$ cat src/rtl/hlc_event_queue_if.sv
// Input/event bus of the RTLola monitor front-end: producer-side samples in,
// LLC-side timestamped events and queue status out.
interface hlc_event_queue_if #(
  parameter int unsigned NUM_IN  = 3,
  parameter int unsigned DATA_W  = 64,
  parameter int unsigned DEPTH   = 8,
  parameter int unsigned STAGE_W = 64,
  parameter int unsigned TIME_W  = 64
);
  localparam int unsigned LANE_W = NUM_IN * DATA_W;
  localparam int unsigned FILL_W = $clog2(DEPTH) + 1;

  logic                en;
  logic [LANE_W-1:0]   in_data;
  logic [NUM_IN-1:0]   in_new;

  logic                evt_valid;
  logic [LANE_W-1:0]   evt_data;
  logic [NUM_IN-1:0]   evt_new;
  logic                evt_periodic;
  logic [TIME_W-1:0]   evt_time;
  logic [STAGE_W-1:0]  llc_stage;
  logic [FILL_W-1:0]   fill_level;
  logic                overflow;
  logic [15:0]         drop_cnt;

  modport master (
    output en, in_data, in_new,
    input  evt_valid, evt_data, evt_new, evt_periodic, evt_time,
           llc_stage, fill_level, overflow, drop_cnt
  );

  modport slave (
    input  en, in_data, in_new,
    output evt_valid, evt_data, evt_new, evt_periodic, evt_time,
           llc_stage, fill_level, overflow, drop_cnt
  );
endinterface

$ cat src/rtl/hlc_event_queue.sv
// Monitor input front-end: samples input streams plus a periodic tick into
// timestamped events, queues them and releases one per LLC round at stage 0.
module hlc_event_queue #(
  parameter int unsigned NUM_IN  = 3,
  parameter int unsigned DATA_W  = 64,
  parameter int unsigned DEPTH   = 8,
  parameter int unsigned STAGES  = 5,
  parameter int unsigned STAGE_W = 64,
  parameter int unsigned TIME_W  = 64,
  parameter int unsigned PERIOD  = 500
) (
  input logic               clk,
  input logic               rst,
  hlc_event_queue_if.slave  bus
);
  localparam int unsigned LANE_W = NUM_IN * DATA_W;
  localparam int unsigned PTR_W  = $clog2(DEPTH);
  localparam int unsigned FILL_W = PTR_W + 1;
  localparam int unsigned PER_W  = (PERIOD > 1) ? $clog2(PERIOD) : 1;
  localparam logic [STAGE_W-1:0] LAST_STAGE = STAGE_W'(STAGES - 1);
  localparam logic [PER_W-1:0]   LAST_COUNT = PER_W'(PERIOD - 1);
  localparam logic [FILL_W-1:0]  FULL_COUNT = FILL_W'(DEPTH);

  // Free-running counters
  logic [TIME_W-1:0]  time_cnt;
  logic [PER_W-1:0]   per_cnt;
  logic [STAGE_W-1:0] stage_q;

  // Queue storage and bookkeeping
  logic [TIME_W-1:0]  mem_time [DEPTH];
  logic [NUM_IN-1:0]  mem_new  [DEPTH];
  logic [LANE_W-1:0]  mem_data [DEPTH];
  logic               mem_tick [DEPTH];
  logic [PTR_W-1:0]   wr_ptr;
  logic [PTR_W-1:0]   rd_ptr;
  logic [FILL_W-1:0]  count;

  // Registered event outputs
  logic               evt_valid_q;
  logic [LANE_W-1:0]  evt_data_q;
  logic [NUM_IN-1:0]  evt_new_q;
  logic               evt_periodic_q;
  logic [TIME_W-1:0]  evt_time_q;
  logic               overflow_q;
  logic [15:0]        drop_cnt_q;

  logic               tick_c;
  logic               last_stage_c;
  logic               push_req_c;
  logic               pop_c;
  logic               full_c;
  logic               wr_en_c;
  logic               drop_c;
  logic [LANE_W-1:0]  masked_c;

  // Lanes without a new flag are stored as zero
  always_comb begin
    masked_c = '0;
    for (int i = 0; i < NUM_IN; i++) begin
      if (bus.in_new[i]) begin
        masked_c[i*DATA_W +: DATA_W] = bus.in_data[i*DATA_W +: DATA_W];
      end
    end
  end

  // A full queue still accepts a push when the same edge pops the head
  always_comb begin
    tick_c       = (PERIOD != 0) && (per_cnt == LAST_COUNT);
    last_stage_c = (stage_q == LAST_STAGE);
    push_req_c   = bus.en && ((|bus.in_new) || tick_c);
    pop_c        = bus.en && last_stage_c && (count != '0);
    full_c       = (count == FULL_COUNT);
    wr_en_c      = push_req_c && (!full_c || pop_c);
    drop_c       = push_req_c && full_c && !pop_c;
  end

  // Storage has no reset; validity is tracked by the pointers
  always_ff @(posedge clk) begin
    if (wr_en_c) begin
      mem_time[wr_ptr] <= time_cnt;
      mem_new[wr_ptr]  <= bus.in_new;
      mem_data[wr_ptr] <= masked_c;
      mem_tick[wr_ptr] <= tick_c;
    end
  end

  always_ff @(posedge clk or posedge rst) begin
    if (rst) begin
      time_cnt       <= '0;
      per_cnt        <= '0;
      stage_q        <= '0;
      wr_ptr         <= '0;
      rd_ptr         <= '0;
      count          <= '0;
      evt_valid_q    <= 1'b0;
      evt_data_q     <= '0;
      evt_new_q      <= '0;
      evt_periodic_q <= 1'b0;
      evt_time_q     <= '0;
      overflow_q     <= 1'b0;
      drop_cnt_q     <= '0;
    end else if (bus.en) begin
      time_cnt <= time_cnt + TIME_W'(1);
      stage_q  <= last_stage_c ? '0 : stage_q + STAGE_W'(1);
      per_cnt  <= ((PERIOD == 0) || tick_c) ? '0 : per_cnt + PER_W'(1);

      if (wr_en_c) wr_ptr <= wr_ptr + PTR_W'(1);
      if (pop_c)   rd_ptr <= rd_ptr + PTR_W'(1);
      count <= count + FILL_W'(wr_en_c) - FILL_W'(pop_c);

      if (drop_c) begin
        overflow_q <= 1'b1;
        if (drop_cnt_q != 16'hFFFF) drop_cnt_q <= drop_cnt_q + 16'd1;
      end

      // Payload is loaded only on a pop and otherwise held for the LLC
      evt_valid_q <= pop_c;
      if (pop_c) begin
        evt_data_q     <= mem_data[rd_ptr];
        evt_new_q      <= mem_new[rd_ptr];
        evt_periodic_q <= mem_tick[rd_ptr];
        evt_time_q     <= mem_time[rd_ptr];
      end
    end
  end

  assign bus.evt_valid    = evt_valid_q;
  assign bus.evt_data     = evt_data_q;
  assign bus.evt_new      = evt_new_q;
  assign bus.evt_periodic = evt_periodic_q;
  assign bus.evt_time     = evt_time_q;
  assign bus.llc_stage    = stage_q;
  assign bus.fill_level   = count;
  assign bus.overflow     = overflow_q;
  assign bus.drop_cnt     = drop_cnt_q;
endmodule

$ cat src/flat_wrapper.sv
// flat-port wrapper written by rule: the top's interface ports become plain ports
module hlc_event_queue_flat 
#(
  parameter int unsigned NUM_IN  = 3,
  parameter int unsigned DATA_W  = 64,
  parameter int unsigned DEPTH   = 8,
  parameter int unsigned STAGES  = 5,
  parameter int unsigned STAGE_W = 64,
  parameter int unsigned TIME_W  = 64,
  parameter int unsigned PERIOD  = 500
)
  (clk, rst, bus_en, bus_in_data, bus_in_new, bus_evt_valid, bus_evt_data, bus_evt_new, bus_evt_periodic, bus_evt_time, bus_llc_stage, bus_fill_level, bus_overflow, bus_drop_cnt);
  hlc_event_queue_if #(.NUM_IN(NUM_IN), .DATA_W(DATA_W), .DEPTH(DEPTH), .STAGE_W(STAGE_W), .TIME_W(TIME_W)) bus_i ();
  input logic clk;
  input logic rst;
  input wire logic [$bits(bus_i.en)-1:0] bus_en;
  input wire logic [$bits(bus_i.in_data)-1:0] bus_in_data;
  input wire logic [$bits(bus_i.in_new)-1:0] bus_in_new;
  output wire logic [$bits(bus_i.evt_valid)-1:0] bus_evt_valid;
  output wire logic [$bits(bus_i.evt_data)-1:0] bus_evt_data;
  output wire logic [$bits(bus_i.evt_new)-1:0] bus_evt_new;
  output wire logic [$bits(bus_i.evt_periodic)-1:0] bus_evt_periodic;
  output wire logic [$bits(bus_i.evt_time)-1:0] bus_evt_time;
  output wire logic [$bits(bus_i.llc_stage)-1:0] bus_llc_stage;
  output wire logic [$bits(bus_i.fill_level)-1:0] bus_fill_level;
  output wire logic [$bits(bus_i.overflow)-1:0] bus_overflow;
  output wire logic [$bits(bus_i.drop_cnt)-1:0] bus_drop_cnt;
  assign bus_i.en = bus_en;
  assign bus_i.in_data = bus_in_data;
  assign bus_i.in_new = bus_in_new;
  assign bus_evt_valid = bus_i.evt_valid;
  assign bus_evt_data = bus_i.evt_data;
  assign bus_evt_new = bus_i.evt_new;
  assign bus_evt_periodic = bus_i.evt_periodic;
  assign bus_evt_time = bus_i.evt_time;
  assign bus_llc_stage = bus_i.llc_stage;
  assign bus_fill_level = bus_i.fill_level;
  assign bus_overflow = bus_i.overflow;
  assign bus_drop_cnt = bus_i.drop_cnt;
  hlc_event_queue #(.NUM_IN(NUM_IN), .DATA_W(DATA_W), .DEPTH(DEPTH), .STAGES(STAGES), .STAGE_W(STAGE_W), .TIME_W(TIME_W), .PERIOD(PERIOD)) u_core (.clk(clk), .rst(rst), .bus(bus_i));
endmodule
$ cat config.mk
export PLATFORM = ihp-sg13g2
export DESIGN_NAME = hlc_event_queue_flat
export DESIGN_NICKNAME = d
export VERILOG_FILES = /design/src/rtl/hlc_event_queue_if.sv /design/src/rtl/hlc_event_queue.sv /design/src/flat_wrapper.sv
export SDC_FILE = /design/constraint.sdc
export NUM_CORES = 2
export LEC_CHECK = 0
export BUFFER_PORTS_ARGS = -buffer_cell sg13g2_buf_2
export CAP_MARGIN = 20
export CELL_PAD_IN_SITES_DETAIL_PLACEMENT = 1
export CELL_PAD_IN_SITES_GLOBAL_PLACEMENT = 1
export CORE_MARGIN = 25
export CORE_UTILIZATION = 45
export DETAILED_ROUTE_END_ITERATION = 10
export PLACE_DENSITY_LB_ADDON = 0.3
export SLEW_MARGIN = 20
export SYNTH_ARGS = -nofsm -noshare
export SYNTH_HDL_FRONTEND = slang
export SYNTH_SLANG_ARGS = --single-unit
$ cat constraint.sdc
create_clock -name clk -period 26.7 [get_ports clk]
set_input_delay 4.005 -clock clk [delete_from_list [all_inputs] [get_ports clk]]
set_output_delay 4.005 -clock clk [all_outputs]
set_load 0.1 [all_outputs]
### After elaboration in Yosys (flattened, before gate mapping)

Memories as Yosys holds them, arrays and structs flattened. A register that Yosys moved wholly into a read port is not among the register bits.
Index checks and enable logic that the tools add are counted.
W data, S select, Z words.

* logic and storage cells: 48
* memories kept: 4
* flip-flop bits (word level): 165
* memory bits (writable): 2080

Memories
* u_core.mem_data: depth 8, width 192, rd ports 1, clocked after memory_dff 1, write ports 1, line hlc_event_queue.sv:32 `logic [LANE_W-1:0] mem_data [DEPTH];`
* u_core.mem_time: depth 8, width 64, rd ports 1, clocked after memory_dff 1, write ports 1, line hlc_event_queue.sv:30 `logic [TIME_W-1:0] mem_time [DEPTH];`
* u_core.mem_new: depth 8, width 3, rd ports 1, clocked after memory_dff 1, write ports 1, line hlc_event_queue.sv:31 `logic [NUM_IN-1:0] mem_new [DEPTH];`
* u_core.mem_tick: depth 8, width 1, rd ports 1, clocked after memory_dff 1, write ports 1, line hlc_event_queue.sv:33 `logic mem_tick [DEPTH];`

* $add $sub $neg: 8
* reductions and logical operators: 16
* muxes and demuxes: 7
* equal/unequal tests: 4

Operators by type and width (number)
* $mux W64: 4
* $add A64 B1 Y64 const B: 2
* $eq A64 B3 Y1 const B: 1
* $add A16 B1 Y16 const B: 1
* $ne A16 B16 Y1 const B: 1
* $add A9 B1 Y9 const B: 1
* $eq A9 B9 Y1 const B: 1
* $mux W9: 1
* $add A3 B1 Y3 const B: 2
* $logic_and A1 B1 Y1: 6
* $reduce_and A2 Y1: 3
* $add A4 B1 Y4: 1
* $eq A4 B4 Y1 const B: 1
* $reduce_bool A4 Y1: 1
* $sub A4 B1 Y4: 1
* $reduce_and A3 Y1: 1
* $reduce_or A3 Y1: 1
* $logic_not A1 Y1: 2
* $logic_or A1 B1 Y1: 2
* $mux W1: 2

### Longest topological paths before layout

* depth after elaboration: 7
* mapped depth: 13

### Least setup slack after synthesis

No wires, ideal clock.

* kind: input to register
* start point: in bus_en
* end point: mem u_core.mem_data[3][121] in the netlist's numbering
* library setup time: 122 ps
* setup slack: 21298 ps
* data arrival time: 5280 ps
* buffers on the path: 6
* cell stages on the path: 12
* cells stage by stage: buf_4 nand2b_1 or4_1 nor4_2 buf_4 nand2_1 buf_4 a21oi_2 buf_8 buf_8 buf_16 mux2_1

* word-level cells in the longest chain between the ends: 6

Ends and longest elaborated chain
* from (decl): line flat_wrapper.sv:16 `input wire logic [$bits(bus_i.en)-1:0] bus_en;`
* $logic_and A1 B1 Y1 (2 in a row): line hlc_event_queue.sv:71 `pop_c = bus.en && last_stage_c && (count != '0);`
* $logic_or A1 B1 Y1: line hlc_event_queue.sv:73 `wr_en_c = push_req_c && (!full_c || pop_c);`
* $logic_and A1 B1 Y1 *: line hlc_event_queue.sv:73
* $mux W1 *: line hlc_event_queue.sv:79 `if (wr_en_c) begin`
* $mux W1 (implied by the code) *: line hlc_event_queue.sv:82 `mem_data[wr_ptr] <= masked_c;`
* to (decl): line hlc_event_queue.sv:32

Every way passes the cells marked *; elsewhere a longest branch is shown, timed or not.

### Worst setup path after layout

* start point: in bus_en
* end point: mem u_core.mem_data[7][161] in the netlist's numbering

The elaborated chain is that of the path after synthesis.

==> impl_metrics.json <==
{
  "whs_endpoint": "u_core.bus.evt_data[170]",
  "drv_fanout": 1,
  "power_density_nw_per_um2": 50.1,
  "syn2layout_area_growth_pct": 16.4,
  "path_class": "in -> reg",
  "fin_skew_ps": 14.2,
  "pin_count": 544,
  "drtAntennaViolNets": 0,
  "crit_path_max_fanout": 8,
  "final_util": 0.526,
  "grt_usage": 0.0958,
  "cts_resized": 0,
  "required_ps": 27060,
  "cp.buffers_inverters": 12,
  "place_ws_ps": 18250,
  "worst_path_largest_cell_delay_ps": 350,
  "io_buffer_count": 543,
  "die-height_um": 729,
  "gp_congestion": 0.516,
  "core_um2": 459000,
  "place_hpwl_um": 310000,
  "cts_setup_buffers": 0,
  "rsz0062_at_grt": "false",
  "dr.pass1.iters": 5,
  "ys_seq_elements": 2505,
  "drtIter0Drc": 2394,
  "antenna_found_initial": 3,
  "whs_ps": 279,
  "r2r-end": "u_core.mem_data[7][161]",
  "worstSetupStartpointType": "input port",
  "period_minus_slack_ps": 7900,
  "fin_cells": 10779,
  "clockBufferDepth": 4,
  "cp_slowest_cell": "buf_1",
  "fmax_mhz": 127,
  "synth_cell_types": 36,
  "worstPathArrival_ps": 8260,
  "status": "finished with violations",
  "die_area_um2": 532000,
  "whs_path_depth": 2,
  "wl_per_cell_um": 37.7,
  "numPlacedInstances": 10375,
  "violations": "fanout limit",
  "place_area_um2": 223000,
  "relSlewSlack": 0.626,
  "wl_metal3_um": 179000,
  "seq_area_frac_synth": 0.591,
  "globalRouteOverflowTotal": 0,
  "synth_area_per_cell_um2": 26.6,
  "tns_ps": 0,
  "htreeDepth": 6,
  "post_drt_via_cell_ratio": 6.09,
  "worst_pin_slew_ps": 937,
  "vdd_ir_drop_max_v": 0.00156,
  "hold_class": "reg -> reg",
  "fp-row-count": 179,
  "finalCritPeriodShare": 0.296,
  "metal4_length_um": 2470,
  "wl_metal2_um": 226000,
  "clkLatencyLatePin_ps": 480,
  "min-delay-start": "u_core.bus.evt_data[170]",
  "postLayoutCellArea_um2": 242000,
  "crit_chain": "buf_2 > nand2b_1 > or4_1 > nor4_2 > nand2_1 > a21oi_2 > buf_1 > buf_1 > buf_1 > buf_1 > buf_1 > buf_1 > buf_1 > buf_1 > buf_1 > buf_1 > buf_1 > mux2_1",
  "grt_max_degree": 17,
  "cts_tree": "done",
  "cp_top_family": "buffers and inverters",
  "start_util": 0.452,
  "grt_pass1_vias": 74705,
  "rrSetupSlack_ps": 21550,
  "vias": 65642,
  "path_common_cell": "buf_1",
  "hold_viol_final": 0,
  "synth_top_cell_by_area": "dfrbpq_1",
  "worstReg2RegStart": "u_core.bus.llc_stage[20]",
  "ys_top_cells_by_area": "dfrbpq_1 (59%), mux2_1 (18%), mux4_1 (9.5%)",
  "synth_top_area_frac": 0.591,
  "cts_hold_buf": 0,
  "reg2reg_depth": 17,
  "cts_made_buffers": 395,
  "crit_path_end_kind": "register",
  "fin_ws_ps": 18800,
  "slew_violations": 0,
  "path_clk_slew_ps": 20,
  "grt_pass1_wl_um": 605000,
  "cts-root-buf": "buf_16",
  "finalPower_mw": 12.1,
  "drc": 0,
  "syn_inst": 7802,
  "wirelength_um": 407000,
  "leakage_nw": 14400,
  "final_layout_size_suffix_gt1_frac": 0.0903,
  "ys_warn_count": 1,
  "final_nets": 10970,
  "taps": 0,
  "syn-cell-area_um2": 208000,
  "cts.sinks": 2505,
  "die_w_um": 729,
  "cap_violations": 0,
  "setup_violations": 0
}
## area by class of cell
type,count,area [um2]
antenna,1,5.44
clock buffer,402,18200
clock inverter,1,5.44
fill,26308,218000
inverter,28,152
multi-input combinational,4350,74100
sequential,2505,123000
tie,2080,15100
timing repair buffer,1412,11200
## layer usage
layer	part of all wire	vias up	track usage
Metal4	0.0061	2	0.000542
Metal1	-	34265	-
Metal2	0.55	31032	0.235
Metal5	0.000034	-	0
Metal3	0.44	343	0.155
## state kept, by name (all words and copies together) (netlist names), 4 cells and up
name	flops
u_core.mem_new	24
u_core.mem_data	1536
u_core.time_cnt	64
u_core.bus.fill_level	4
u_core.bus.evt_data	192
u_core.bus.drop_cnt	16
u_core.per_cnt	9
u_core.bus.llc_stage	64
u_core.mem_time	512
u_core.bus.evt_time	64
u_core.mem_tick	8
## worst min-delay path: stages (launching register included)
cell	delay [ps]
dfrbpq_1	170
nand2_1	30
o21ai_1	40
## worst max path at each step
stage                             start                       to  slack, ps  cells past startpoint
after global placement    bus_in_new[2]  u_core.mem_data[7][162]      18310                     18
after detailed placement         bus_en  u_core.mem_data[7][162]      18250                     18
after global routing             bus_en  u_core.mem_data[7][162]      18670                     18
after CTS                        bus_en  u_core.mem_data[7][161]      18960                     18
after floorplan                     rst   u_core.bus.drop_cnt[0]      15340                      1
final                            bus_en  u_core.mem_data[7][161]      18800                     18
## cell families after synthesis
family / count (synthesis) / share of synthesized area
other: 1 / 0.0000350
AO/OA/AOI/OAI: 557 / 0.0247
buffers and inverters: 946 / 0.0516
AND/OR/NAND/NOR: 1039 / 0.0444
flip-flops: 2505 / 0.591
XOR/XNOR: 153 / 0.0107
multiplexers: 2601 / 0.277
## synthesized netlist by cell type
| master | instances |
|---|---|
| xor2_1 | 34 |
| or4_1 | 9 |
| nor2b_1 | 263 |
| a21o_1 | 4 |
| mux2_1 | 2081 |
| nor2_1 | 30 |
| xnor2_1 | 119 |
| tiehi | 1 |
| a21oi_1 | 271 |
| nand2b_1 | 6 |
| inv_1 | 28 |
| and2_1 | 204 |
| buf_2 | 88 |
| nand2_1 | 329 |
| a21oi_2 | 8 |
| buf_1 | 541 |
| buf_4 | 125 |
| or3_1 | 1 |
| and3_2 | 10 |
| nor4_2 | 8 |
| dfrbpq_1 | 2505 |
| nor3_1 | 21 |
| and4_1 | 13 |
| and3_1 | 5 |
| mux4_1 | 520 |
| buf_8 | 157 |
| nor4_1 | 26 |
| a22oi_1 | 1 |
| nand3_1 | 55 |
| buf_16 | 7 |
| nand3b_1 | 6 |
| nand4_1 | 48 |
| nor3_2 | 1 |
| a221oi_1 | 3 |
| or2_1 | 4 |
| o21ai_1 | 270 |
## power by group
part,switching [mW],internal [mW]
clock network,1.14,2.19
registers,0.405,6.66
logic,0.656,1.04
## cell usage in the layout (no fill, tap or decap), types with 30 or more instances in the layout
| cell | instances |
|---|---|
| dfrbpq_1 | 2505 |
| mux2_1 | 2081 |
| tiehi | 2080 |
| buf_1 | 868 |
| buf_2 | 544 |
| mux4_1 | 520 |
| buf_16 | 402 |
| nand2_1 | 329 |
| a21oi_1 | 271 |
| o21ai_1 | 270 |
| nor2b_1 | 263 |
| and2_1 | 204 |
| xnor2_1 | 119 |
| nand3_1 | 55 |
| nand4_1 | 48 |
| xor2_1 | 34 |
| nor2_1 | 30 |
No activity file was read; power rests on OpenSTA's default activity.
